===== src/rtl/alu_share_ctrl.sv =====
// Round-robin scheduler that shares one small signed ALU between two requesters.
// Optional per-requester completion counters are built when ALU_SHARE_STATS_EN is defined.
module alu_share_ctrl #(
    parameter int NBITS       = 3,
    parameter int EXEC_CYCLES = 1
) (
    input  logic             clk_2,
    input  logic             reset,
    input  logic [1:0]       req,
    input  logic [NBITS-1:0] a0,
    input  logic [NBITS-1:0] b0,
    input  logic [1:0]       op0,
    input  logic [NBITS-1:0] a1,
    input  logic [NBITS-1:0] b1,
    input  logic [1:0]       op1,
    output logic [1:0]       gnt,
    output logic [1:0]       done,
    output logic             busy,
    output logic [NBITS-1:0] result,
    output logic             ovf,
    output logic [7:0]       seg,
    output logic [7:0]       count0,
    output logic [7:0]       count1
);

    // state  | meaning
    // S_IDLE | waiting for a request, arbitration happens at the edge
    // S_EXEC | ALU running on latched operands, exec counter counting down
    // S_DONE | done pulse to the winner, requests not sampled
    typedef enum logic [1:0] {
        S_IDLE = 2'd0,
        S_EXEC = 2'd1,
        S_DONE = 2'd2
    } state_t;

    localparam logic [3:0] EXEC_LOAD = 4'(EXEC_CYCLES - 1);

    state_t           r_state;
    state_t           w_next;
    logic             r_last;
    logic             r_win;
    logic             r_gnt;
    logic [3:0]       r_cnt;
    logic [NBITS-1:0] r_a;
    logic [NBITS-1:0] r_b;
    logic [1:0]       r_op;
    logic [NBITS-1:0] r_result;
    logic             r_ovf;

    logic             w_start;
    logic             w_win;
    logic             w_finish;
    logic [NBITS-1:0] w_alu;
    logic             w_alu_ovf;
    logic [1:0]       w_win_oh;

    // Tie goes to the requester that did not win last time.
    assign w_win    = (req == 2'b11) ? ~r_last : req[1];
    assign w_start  = (r_state == S_IDLE) && (req != 2'b00);
    assign w_finish = (r_state == S_EXEC) && (r_cnt == 4'd0);
    assign w_win_oh = r_win ? 2'b10 : 2'b01;

    always_ff @(posedge clk_2) begin
        if (reset) begin
            r_state <= S_IDLE;
        end else begin
            r_state <= w_next;
        end
    end

    always_comb begin
        w_next = r_state;
        case (r_state)
            S_IDLE:  if (req != 2'b00) w_next = S_EXEC;
            S_EXEC:  if (r_cnt == 4'd0) w_next = S_DONE;
            S_DONE:  w_next = S_IDLE;
            default: w_next = S_IDLE;
        endcase
    end

    always_comb begin
        w_alu     = '0;
        w_alu_ovf = 1'b0;
        case (r_op)
            2'b00: begin
                w_alu     = r_a + r_b;
                w_alu_ovf = (r_a[NBITS-1] == r_b[NBITS-1]) && (w_alu[NBITS-1] != r_a[NBITS-1]);
            end
            2'b01: begin
                w_alu     = r_a - r_b;
                w_alu_ovf = (r_a[NBITS-1] != r_b[NBITS-1]) && (w_alu[NBITS-1] != r_a[NBITS-1]);
            end
            2'b10:   w_alu = r_a & r_b;
            default: w_alu = r_a | r_b;
        endcase
    end

    always_ff @(posedge clk_2) begin
        if (reset) begin
            r_last   <= 1'b1;
            r_win    <= 1'b0;
            r_gnt    <= 1'b0;
            r_cnt    <= 4'd0;
            r_a      <= '0;
            r_b      <= '0;
            r_op     <= 2'b00;
            r_result <= '0;
            r_ovf    <= 1'b0;
        end else begin
            r_gnt <= w_start;
            if (w_start) begin
                r_win  <= w_win;
                r_last <= w_win;
                r_cnt  <= EXEC_LOAD;
                r_a    <= w_win ? a1 : a0;
                r_b    <= w_win ? b1 : b0;
                r_op   <= w_win ? op1 : op0;
            end else if ((r_state == S_EXEC) && (r_cnt != 4'd0)) begin
                r_cnt <= r_cnt - 4'd1;
            end
            if (w_finish) begin
                r_result <= w_alu;
                r_ovf    <= w_alu_ovf;
            end
        end
    end

    assign gnt    = r_gnt ? w_win_oh : 2'b00;
    assign done   = (r_state == S_DONE) ? w_win_oh : 2'b00;
    assign busy   = (r_state != S_IDLE);
    assign result = r_result;
    assign ovf    = r_ovf;

    // Bit 7 is the minus dot; negative values show their magnitude.
    generate
        if (NBITS == 3) begin : g_seg
            always_comb begin
                seg = 8'h00;
                case (r_result)
                    3'b000:  seg = 8'h3F;
                    3'b001:  seg = 8'h06;
                    3'b010:  seg = 8'h5B;
                    3'b011:  seg = 8'h4F;
                    3'b100:  seg = 8'hE6;
                    3'b101:  seg = 8'hCF;
                    3'b110:  seg = 8'hDB;
                    default: seg = 8'h86;
                endcase
            end
        end else begin : g_no_seg
            assign seg = 8'h00;
        end
    endgenerate

`ifdef ALU_SHARE_STATS_EN
    logic [7:0] r_count0;
    logic [7:0] r_count1;

    always_ff @(posedge clk_2) begin
        if (reset) begin
            r_count0 <= 8'h00;
            r_count1 <= 8'h00;
        end else if (w_finish) begin
            if (r_win) r_count1 <= r_count1 + 8'h01;
            else       r_count0 <= r_count0 + 8'h01;
        end
    end

    assign count0 = r_count0;
    assign count1 = r_count1;
`else
    assign count0 = 8'h00;
    assign count1 = 8'h00;
`endif

endmodule


===== config.mk =====
export PLATFORM = asap7
export DESIGN_NAME = alu_share_ctrl
export DESIGN_NICKNAME = d
export VERILOG_FILES = /design/src/rtl/alu_share_ctrl.sv
export SDC_FILE = /design/constraint.sdc
export NUM_CORES = 1
export LEC_CHECK = 0
export BUFFER_PORTS_ARGS = -buffer_cell BUFx2_ASAP7_75t_R
export CAP_MARGIN = 20
export CORE_MARGIN = 1.2
export CORE_UTILIZATION = 50
export CORNER = BC
export CTS_BUF_LIST = BUFx4_ASAP7_75t_R BUFx8_ASAP7_75t_R
export CTS_CLUSTER_SIZE = 28
export DETAILED_ROUTE_END_ITERATION = 8
export HOLD_SLACK_MARGIN = 5.0
export PLACE_DENSITY_LB_ADDON = 0.2
export SYNTH_ARGS = -nofsm -noshare
export SYNTH_HDL_FRONTEND = slang
export SYNTH_SLANG_ARGS = --single-unit

===== constraint.sdc =====
# times in ps, capacitances in fF
create_clock -name clk_2 -period 350 [get_ports clk_2]
set_input_delay 87.5 -clock clk_2 [delete_from_list [all_inputs] [get_ports clk_2]]
set_output_delay 87.5 -clock clk_2 [all_outputs]
set_load 2 [all_outputs]

==> results_dict.tcl, run 1 <==
set metrics [dict create \
    grt_pass1_vias 1356 \
    synth_fa_ha_area_frac 0.03456 \
    setup_violations 0 \
    clock_sinks 21 \
    worst_r2r_endpoint "result[2]" \
    synth-seq-cells 21 \
    numCtsBuffers 3 \
    cts_tree "done" \
    ys_warn_count 1 \
    cts.path.max_buffers 2 \
    ir_worst_vdd_mv 2.625 \
    maxCapViolCount 0 \
    ys_types 35 \
    grt_overflow_total 0 \
    die_h_um 8.629 \
    dr.pass1.iters 2 \
    synth-simple-area-share 0.2419 \
    cp-end-kind "output pin" \
    final_core_util 0.6108 \
    port_buffers 35 \
    arrival_ps 160 \
    avgSynthCellArea_um2 0.1155 \
    dp_hpwl_um 289 \
    clk_latency_ps 39 \
    num_vias 1363 \
    relSlewSlack 0.8368 \
    drt_iter0_markers 21 \
    avgRoutedWirePerCell_um 1.361 \
    placementRows 22 \
    fill_cells 232 \
    clkTransAtPathRegs_ps 18 \
    period_needed_ps 247.2 \
    io_pins 53 \
    status "complete, no violations" \
    die_w_um 8.629 \
    syn-cell-area_um2 19.41 \
    dr_wl_m4_um 32 \
    die_area_um2 74.46 \
    ant_nets 0 \
    drv_slew 0 \
    min_path_type "flip-flop to flip-flop" \
    startpoint "result[1]" \
    postCtsSetupBuffers 0 \
    p_leak_uw 0.01326 \
    synth_comb_area_leader "simple AND/OR/NAND/NOR gates" \
    htreeDepth 1 \
    routed_via_density 5.656 \
    layout.nets 220 \
    wl_m2_um 127 \
    fp.coreArea_um2 36.57 \
    diodes 0 \
    gp_congestion 0.5058 \
    synthMostInstantiatedCell "INVx1" \
    start_util 0.5307 \
    async_reset_ff_frac 0 \
    ff2ff_setup_slack_ps 161 \
    area_delta_synth_final_pct 15.10 \
    grt_usage 0.05555 \
    drc 0 \
    hold_slack_ps 46.12 \
    crit_fanout 6 \
    crit_type "flip-flop to output pin" \
    r2r_cells 7 \
    netlist.area_leader.share 0.3156 \
    power_density_nw_per_um2 10250 \
    finalHoldViolCount 0 \
    grt_setup_unrepaired "no" \
    synthTopCellsByCount "INVx1, BUFx2, DFFHQNx1" \
    cts_root_buf "BUFx4" \
    hold_buffers 0 \
    routed_wl_um 328 \
    synth_area_leaders "DFFHQNx1, BUFx2, AO21x1" \
    synth-seq-area-share 0.3156 \
    setup_tns_ps 0 \
    wl_m3_um 145 \
    grt_max_degree 13 \
    worst_pin_slew_ps 52.24 \
    layout-drive-gt1-share 0.3756 \
    r2r_start "r_a[0]" \
    cp.required_ps 263 \
    post_cts_resized 0 \
    synth-compound-area-share 0.2096 \
    synth_ff_type "DFFHQNx1" \
    syn_inst 168 \
    synth_xor_area_frac 0.03456 \
    crit_path_start_kind "flip-flop" \
    fmax_ghz 4.045 \
    clock_skew_ps 2.320 \
    crit_path_end "seg[0]" \
    post-route-period-util 0.7064 \
    grt_pass1_wl_um 554 \
    synth_largest_area_cell "DFFHQNx1" \
]
==> critical path: stages (launching register included) <==
cell,delay (ps)
DFFHQNx1,47
INVx1,21
OR3x1,24
OA21x2,14
BUFx2,15
==> stage by stage <==
| step | setup slack [ps] | total power (uW) | std cells | area, um2 |
|---|---|---|---|---|
| 4_1_cts | 101.7 | 230.0 | 241 | 22.34 |
| 6_report | 102.8 | 228.9 | 241 | 22.34 |
| 5_1_grt | 96.85 | 236.6 | 241 | 22.34 |
| 2_1_floorplan | 143.4 | 173.2 | 183 | 20.06 |
| 3_3_place_gp | 143.1 | 181.2 | 237 | 21.97 |
| 3_5_place_dp | 140.5 | 182.4 | 237 | 21.97 |
==> routing by layer <==
metal  vias to the layer above  track usage  share of wire
M1                         569            -              -
M2                         691       0.1089           0.39
M3                          75       0.1064           0.44
M4                          28      0.02973          0.098
M5                           0      0.02757          0.067
M6                           0            0              0
M7                           -            0              0
==> power by group <==
part,switching (uW),total (uW),internal (uW)
registers,9.39,110,100
logic,33.8,69.0,35.2
clock network,28.7,50.4,21.6
total,71.9,229,157
==> logic make-up (layout without fill, tap and decap cells) <==
family / Yosys count / count (layout)
other cells: 2 / 17
buf+inv: 51 / 65
simple gates: 48 / 48
compound gates: 38 / 38
flops: 21 / 21
fa+ha+maj: 4 / 4
xor+xnor: 4 / 4
==> worst min path at each step <==
stage / from / endpoint / slack, ps / depth (start not counted)
after detailed placement: ovf / ovf / 47 / 2
final: ovf / ovf / 46 / 2
after CTS: ovf / ovf / 47 / 2
after global routing: ovf / ovf / 50 / 2
after floorplan: ovf / ovf / 44 / 2
after global placement: ovf / ovf / 46 / 2
==> flip-flops by register name (all words and copies together), names as in the netlist <==
register,cells
r_gnt,1
r_op,2
r_state,2
r_cnt,4
result,3
r_b,3
r_last,1
ovf,1
r_a,3
r_win,1
==> layout by cell type (no fill, tap or decap), drive strengths merged <==
master  netlist  layout
BUF          25      38
INV          26      27
DFFHQN       21      21
TIELO         1      16
AO21         16      16
AND2         14      14
OR3           8       8
AO22          8       8
OA21          6       6
NAND2         5       5
AND3          5       5
OR4           5       5
AOI21         4       4
NOR2          4       4
AND4          4       4
XNOR2         3       3
OR2           2       2
MAJ           2       2
FA            2       2
XOR2          1       1
OAI21         1       1
OA211         1       1
AND5          1       1
AOI211        1       1
AO32          1       1
TIEHI         1       1
==> final cells by class <==
class / count / area (um2) / share of cell area
clock buffer: 3 / 0.3062 / 0.01371
clock inverter: 1 / 0.05832 / 0.002611
inverter: 26 / 1.166 / 0.05222
multi-input combinational: 94 / 10.10 / 0.4523
sequential: 21 / 6.124 / 0.2742
tap: 44 / 1.283 / 0.05744
tie: 17 / 0.7436 / 0.03329
timing repair buffer: 35 / 2.552 / 0.1142
No activity file was read; power rests on OpenSTA's default activity.
==> inputs of run 2 (changes only) <==
==> constraint.sdc (replaced) <==
# times in ps, capacitances in fF
create_clock -name clk_2 -period 239 [get_ports clk_2]
set_input_delay 59.75 -clock clk_2 [delete_from_list [all_inputs] [get_ports clk_2]]
set_output_delay 59.75 -clock clk_2 [all_outputs]
set_load 2 [all_outputs]
==> results_dict.tcl, run 2 (synthesized netlist as in run 1, its figures left out) <==
set metrics [dict create \
    status "complete, no violations" \
    grt_pass1_wl_um 581 \
    relSlewSlack 0.8309 \
    fp.coreArea_um2 36.57 \
    ir_worst_vdd_mv 5.081 \
    crit_path_start_kind "flip-flop" \
    post_cts_resized 0 \
    maxCapViolCount 0 \
    p_leak_uw 0.01329 \
    start_util 0.5307 \
    layout.nets 220 \
    place_inst 237 \
    crit_fanout 6 \
    drv_slew 0 \
    num_vias 1368 \
    grt_max_degree 14 \
    cp.required_ps 179 \
    area_delta_synth_final_pct 15.25 \
    period_needed_ps 219.6 \
    total_power_uw 340.1 \
    largest_reg_flops 4 \
    path_cells "INVx1 -> OR3x1 -> OA21x2 -> BUFx2" \
    worst_r2r_endpoint "result[2]" \
    clock_skew_ps 2.367 \
    mostFrequentLayoutCells "BUFx2, INVx1, DFFHQNx1" \
    port_buffers 35 \
    final_common_cell "BUFx2" \
    finalHoldViolCount 0 \
    postCtsSetupBuffers 0 \
    power_density_nw_per_um2 15210 \
    fin_cells 241 \
    avgRoutedWirePerCell_um 1.419 \
    gp_congestion 0.5047 \
    setup_tns_ps 0 \
    arrival_ps 160 \
    min_path_type "input pin to flip-flop" \
    critPathSlowestCell "DFFHQNx1" \
    crit_path_end "seg[0]" \
    drt_iter0_markers 26 \
    startpoint "result[1]" \
    r2r_cells 7 \
    cts_tree "done" \
    clk_latency_ps 40 \
    fmax_ghz 4.554 \
    cts.path.max_buffers 2 \
    clkTransAtPathRegs_ps 19 \
    worst_pin_slew_ps 54.10 \
    io_pins 53 \
    post-route-period-util 0.9189 \
    crit_type "flip-flop to output pin" \
    critPathMaxStageDelay_ps 47 \
    layout-drive-gt1-share 0.3756 \
    die_w_um 8.629 \
    clock_sinks 21 \
    grt_overflow_total 0 \
    dp_hpwl_um 300.2 \
    r2r_start "r_a[0]" \
    routed_via_density 5.676 \
    die_h_um 8.629 \
    routed_wl_um 342 \
    place_area_um2 21.97 \
    regMostFlops "r_cnt" \
    final_core_util 0.6116 \
    die_area_um2 74.46 \
    ff2ff_setup_slack_ps 45 \
    cts_root_buf "BUFx4" \
    grt_setup_unrepaired "no" \
    finalInstanceArea_um2 22.37 \
    drc 0 \
    setup_violations 0 \
    diodes 0 \
    hold_buffers 0 \
    htreeDepth 1 \
    numCtsBuffers 3 \
    cp-end-kind "output pin" \
    grt_usage 0.05774 \
    placementRows 22 \
    grt_pass1_vias 1362 \
    ant_nets 0 \
    dr.pass1.iters 2 \
]
==> run 2: cell count changes in the layout (fill, tap and decap cells not counted) <==
cell	change
INVx4	+1
INVx2	-1
==> run 2: stage by stage <==
step           hold WS, ps  setup WS, ps
2_1_floorplan        44.07         39.32
3_3_place_gp         45.47         48.28
3_5_place_dp         45.79         43.17
4_1_cts              30.97         18.44
5_1_grt              30.50         13.37
6_report             31.28         19.39
==> run 2: critical path, delay by kind of cell (launching register included) <==
family / cells / cell delay (ps)
compound gates: 1 / 14
buf+inv: 2 / 36
flops: 1 / 47
simple gates: 1 / 24
==> run 2: area by class of cell <==
cell class,count,area (um2)
Inverter,26,1.166
Tap cell,44,1.283
Clock inverter,1,0.08748
Clock buffer,3,0.3062
Tie cell,17,0.7436
Multi-Input combinational cell,94,10.10
Fill cell,207,14.20
Timing Repair Buffer,35,2.552
Sequential cell,21,6.124
==> run 2: where the power goes <==
group          internal [uW]  switching [uW]  total [uW]
clock                   33.0            44.6        77.5
combinational           51.5            50.6         102
sequential               146            14.0         160
==> run 2: worst min-delay path by stage <==
stage               startpoint  end  slack [ps]  depth (start not counted)
finish                   reset  ovf          31                          2
CTS                      reset  ovf          31                          2
floorplan                  ovf  ovf          44                          2
global route             reset  ovf          30                          2
global placement           ovf  ovf          45                          2
detailed placement         ovf  ovf          46                          2
==> run 2: per-layer routing <==
metal  track usage  routed length (um)
M7               0                   0
M6               0                   0
M5         0.02138                  20
M4         0.03081                  33
M3          0.1138                 157
M2          0.1158                 130
==> inputs of run 3 (changes only) <==
--- a/config.mk
+++ b/config.mk
@@ -7,6 +7,7 @@
 export LEC_CHECK = 0
 export BUFFER_PORTS_ARGS = -buffer_cell BUFx2_ASAP7_75t_R
 export CAP_MARGIN = 20
+export CORE_ASPECT_RATIO = 2
 export CORE_MARGIN = 1.2
 export CORE_UTILIZATION = 50
 export CORNER = BC
==> results_dict.tcl, run 3 (synthesized netlist as in run 1, its figures left out) <==
set metrics [dict create \
    crit_type "flip-flop to output pin" \
    crit_fanout 6 \
    relSlewSlack 0.8343 \
    hold_buffers 0 \
    start_util 0.5199 \
    critPathMaxStageDelay_ps 47 \
    grt_pass1_wl_um 536 \
    setup_violations 0 \
    cp.required_ps 179 \
    postCtsSetupBuffers 0 \
    layout-drive-gt1-share 0.3756 \
    dr_wl_m4_um 31 \
    grt_pass1_vias 1348 \
    placementRows 32 \
    htreeDepth 1 \
    area_delta_synth_final_pct 18.11 \
    fp.coreArea_um2 37.32 \
    ir_worst_vdd_mv 5.715 \
    cts.path.max_buffers 2 \
    grt_max_degree 13 \
    post_cts_resized 0 \
    min_path_type "input pin to flip-flop" \
    final_common_cell "BUFx2" \
    regMostFlops "r_cnt" \
    grt_overflow_total 0 \
    cts_root_buf "BUFx4" \
    die_area_um2 76.28 \
    wl_m3_um 155 \
    gp_congestion 0.4801 \
    cp-end-kind "output pin" \
    wl_m2_um 108 \
    dp_hpwl_um 286.2 \
    fmax_ghz 4.574 \
    status "complete, no violations" \
    setup_tns_ps 0 \
    min_path_cells 2 \
    final_core_util 0.6141 \
    grt_setup_unrepaired "no" \
    ant_nets 0 \
    drc 0 \
    num_vias 1349 \
    drt_iter0_markers 30 \
    period_needed_ps 218.6 \
    clock_sinks 21 \
    finalHoldViolCount 0 \
    r2r_cells 7 \
    maxCapViolCount 0 \
    clock_skew_ps 2.535 \
    post-route-period-util 0.9147 \
    grt_usage 0.05437 \
    mostFrequentLayoutCells "BUFx2, INVx1, DFFHQNx1" \
    diodes 0 \
    die_h_um 11.21 \
    p_leak_uw 0.01326 \
    critPathSlowestCell "DFFHQNx1" \
    routed_wl_um 321 \
    crit_path_start_kind "flip-flop" \
    numCtsBuffers 3 \
    clkTransAtPathRegs_ps 18 \
    routed_via_density 5.169 \
    layout.nets 220 \
    path_cells "INVx1 -> OR3x1 -> OA21x2 -> BUFx2" \
    power_density_nw_per_um2 14610 \
    clk_latency_ps 39 \
    dr.pass1.iters 2 \
    drv_slew 0 \
    die_w_um 6.805 \
    avgRoutedWirePerCell_um 1.230 \
    cts_tree "done" \
    port_buffers 35 \
    arrival_ps 159 \
    worst_pin_slew_ps 53.01 \
    largest_reg_flops 4 \
    io_pins 53 \
]
[run 3: layer usage]
| layer | vias to the layer above | global-route usage | share of wire |
|---|---|---|---|
| M7 | - | 0 | 0 |
| M6 | 0 | 0 | 0 |
| M5 | 0 | 0.03282 | 0.081 |
| M4 | 29 | 0.02136 | 0.097 |
| M3 | 77 | 0.1090 | 0.48 |
| M2 | 674 | 0.1023 | 0.34 |
| M1 | 569 | - | - |
[run 3: path summary, 6_finish.rpt]
path | from | end | slack, ps
worst max register to register | r_a[0] | result[2] | 50
worst max-delay path | result[1] | seg[0] | 20
worst min register to register | ovf | ovf | 45
worst min-delay path | reset | ovf | 32
[run 3: critical path, delay by kind of cell (launching register included)]
family / cells / cell delay, ps
AO/OA/AOI/OAI: 1 / 14
buffers and inverters: 2 / 36
AND/OR/NAND/NOR: 1 / 23
flip-flops: 1 / 47
[run 3: cell type report]
type	instances	area (um2)
Fill cell	225	14.41
Multi-Input combinational cell	94	10.10
Sequential cell	21	6.124
Timing Repair Buffer	35	2.552
Tap cell	64	1.866
Inverter	26	1.166
Tie cell	17	0.7436
Clock buffer	3	0.3062
Clock inverter	1	0.05832
[run 3: power breakdown]
part	internal [uW]	leakage [uW]	switching, uW
Clock	31.6	0.000261	41.7
Sequential	147	0.00339	13.8
Combinational	51.5	0.00960	49.6
[run 3: stage by stage]
stage          hold WS (ps)  total power [uW]  setup slack (ps)  cells  cell area (um2)
2_1_floorplan         44.07             253.6             39.32    183            20.06
3_3_place_gp          45.14             266.3             48.30    257            22.56
3_5_place_dp          45.46             267.0             45.27    257            22.56
4_1_cts               31.81             336.1             20.15    261            22.92
5_1_grt               31.96             345.5             14.03    261            22.92
6_report              31.87             334.8             20.39    261            22.92
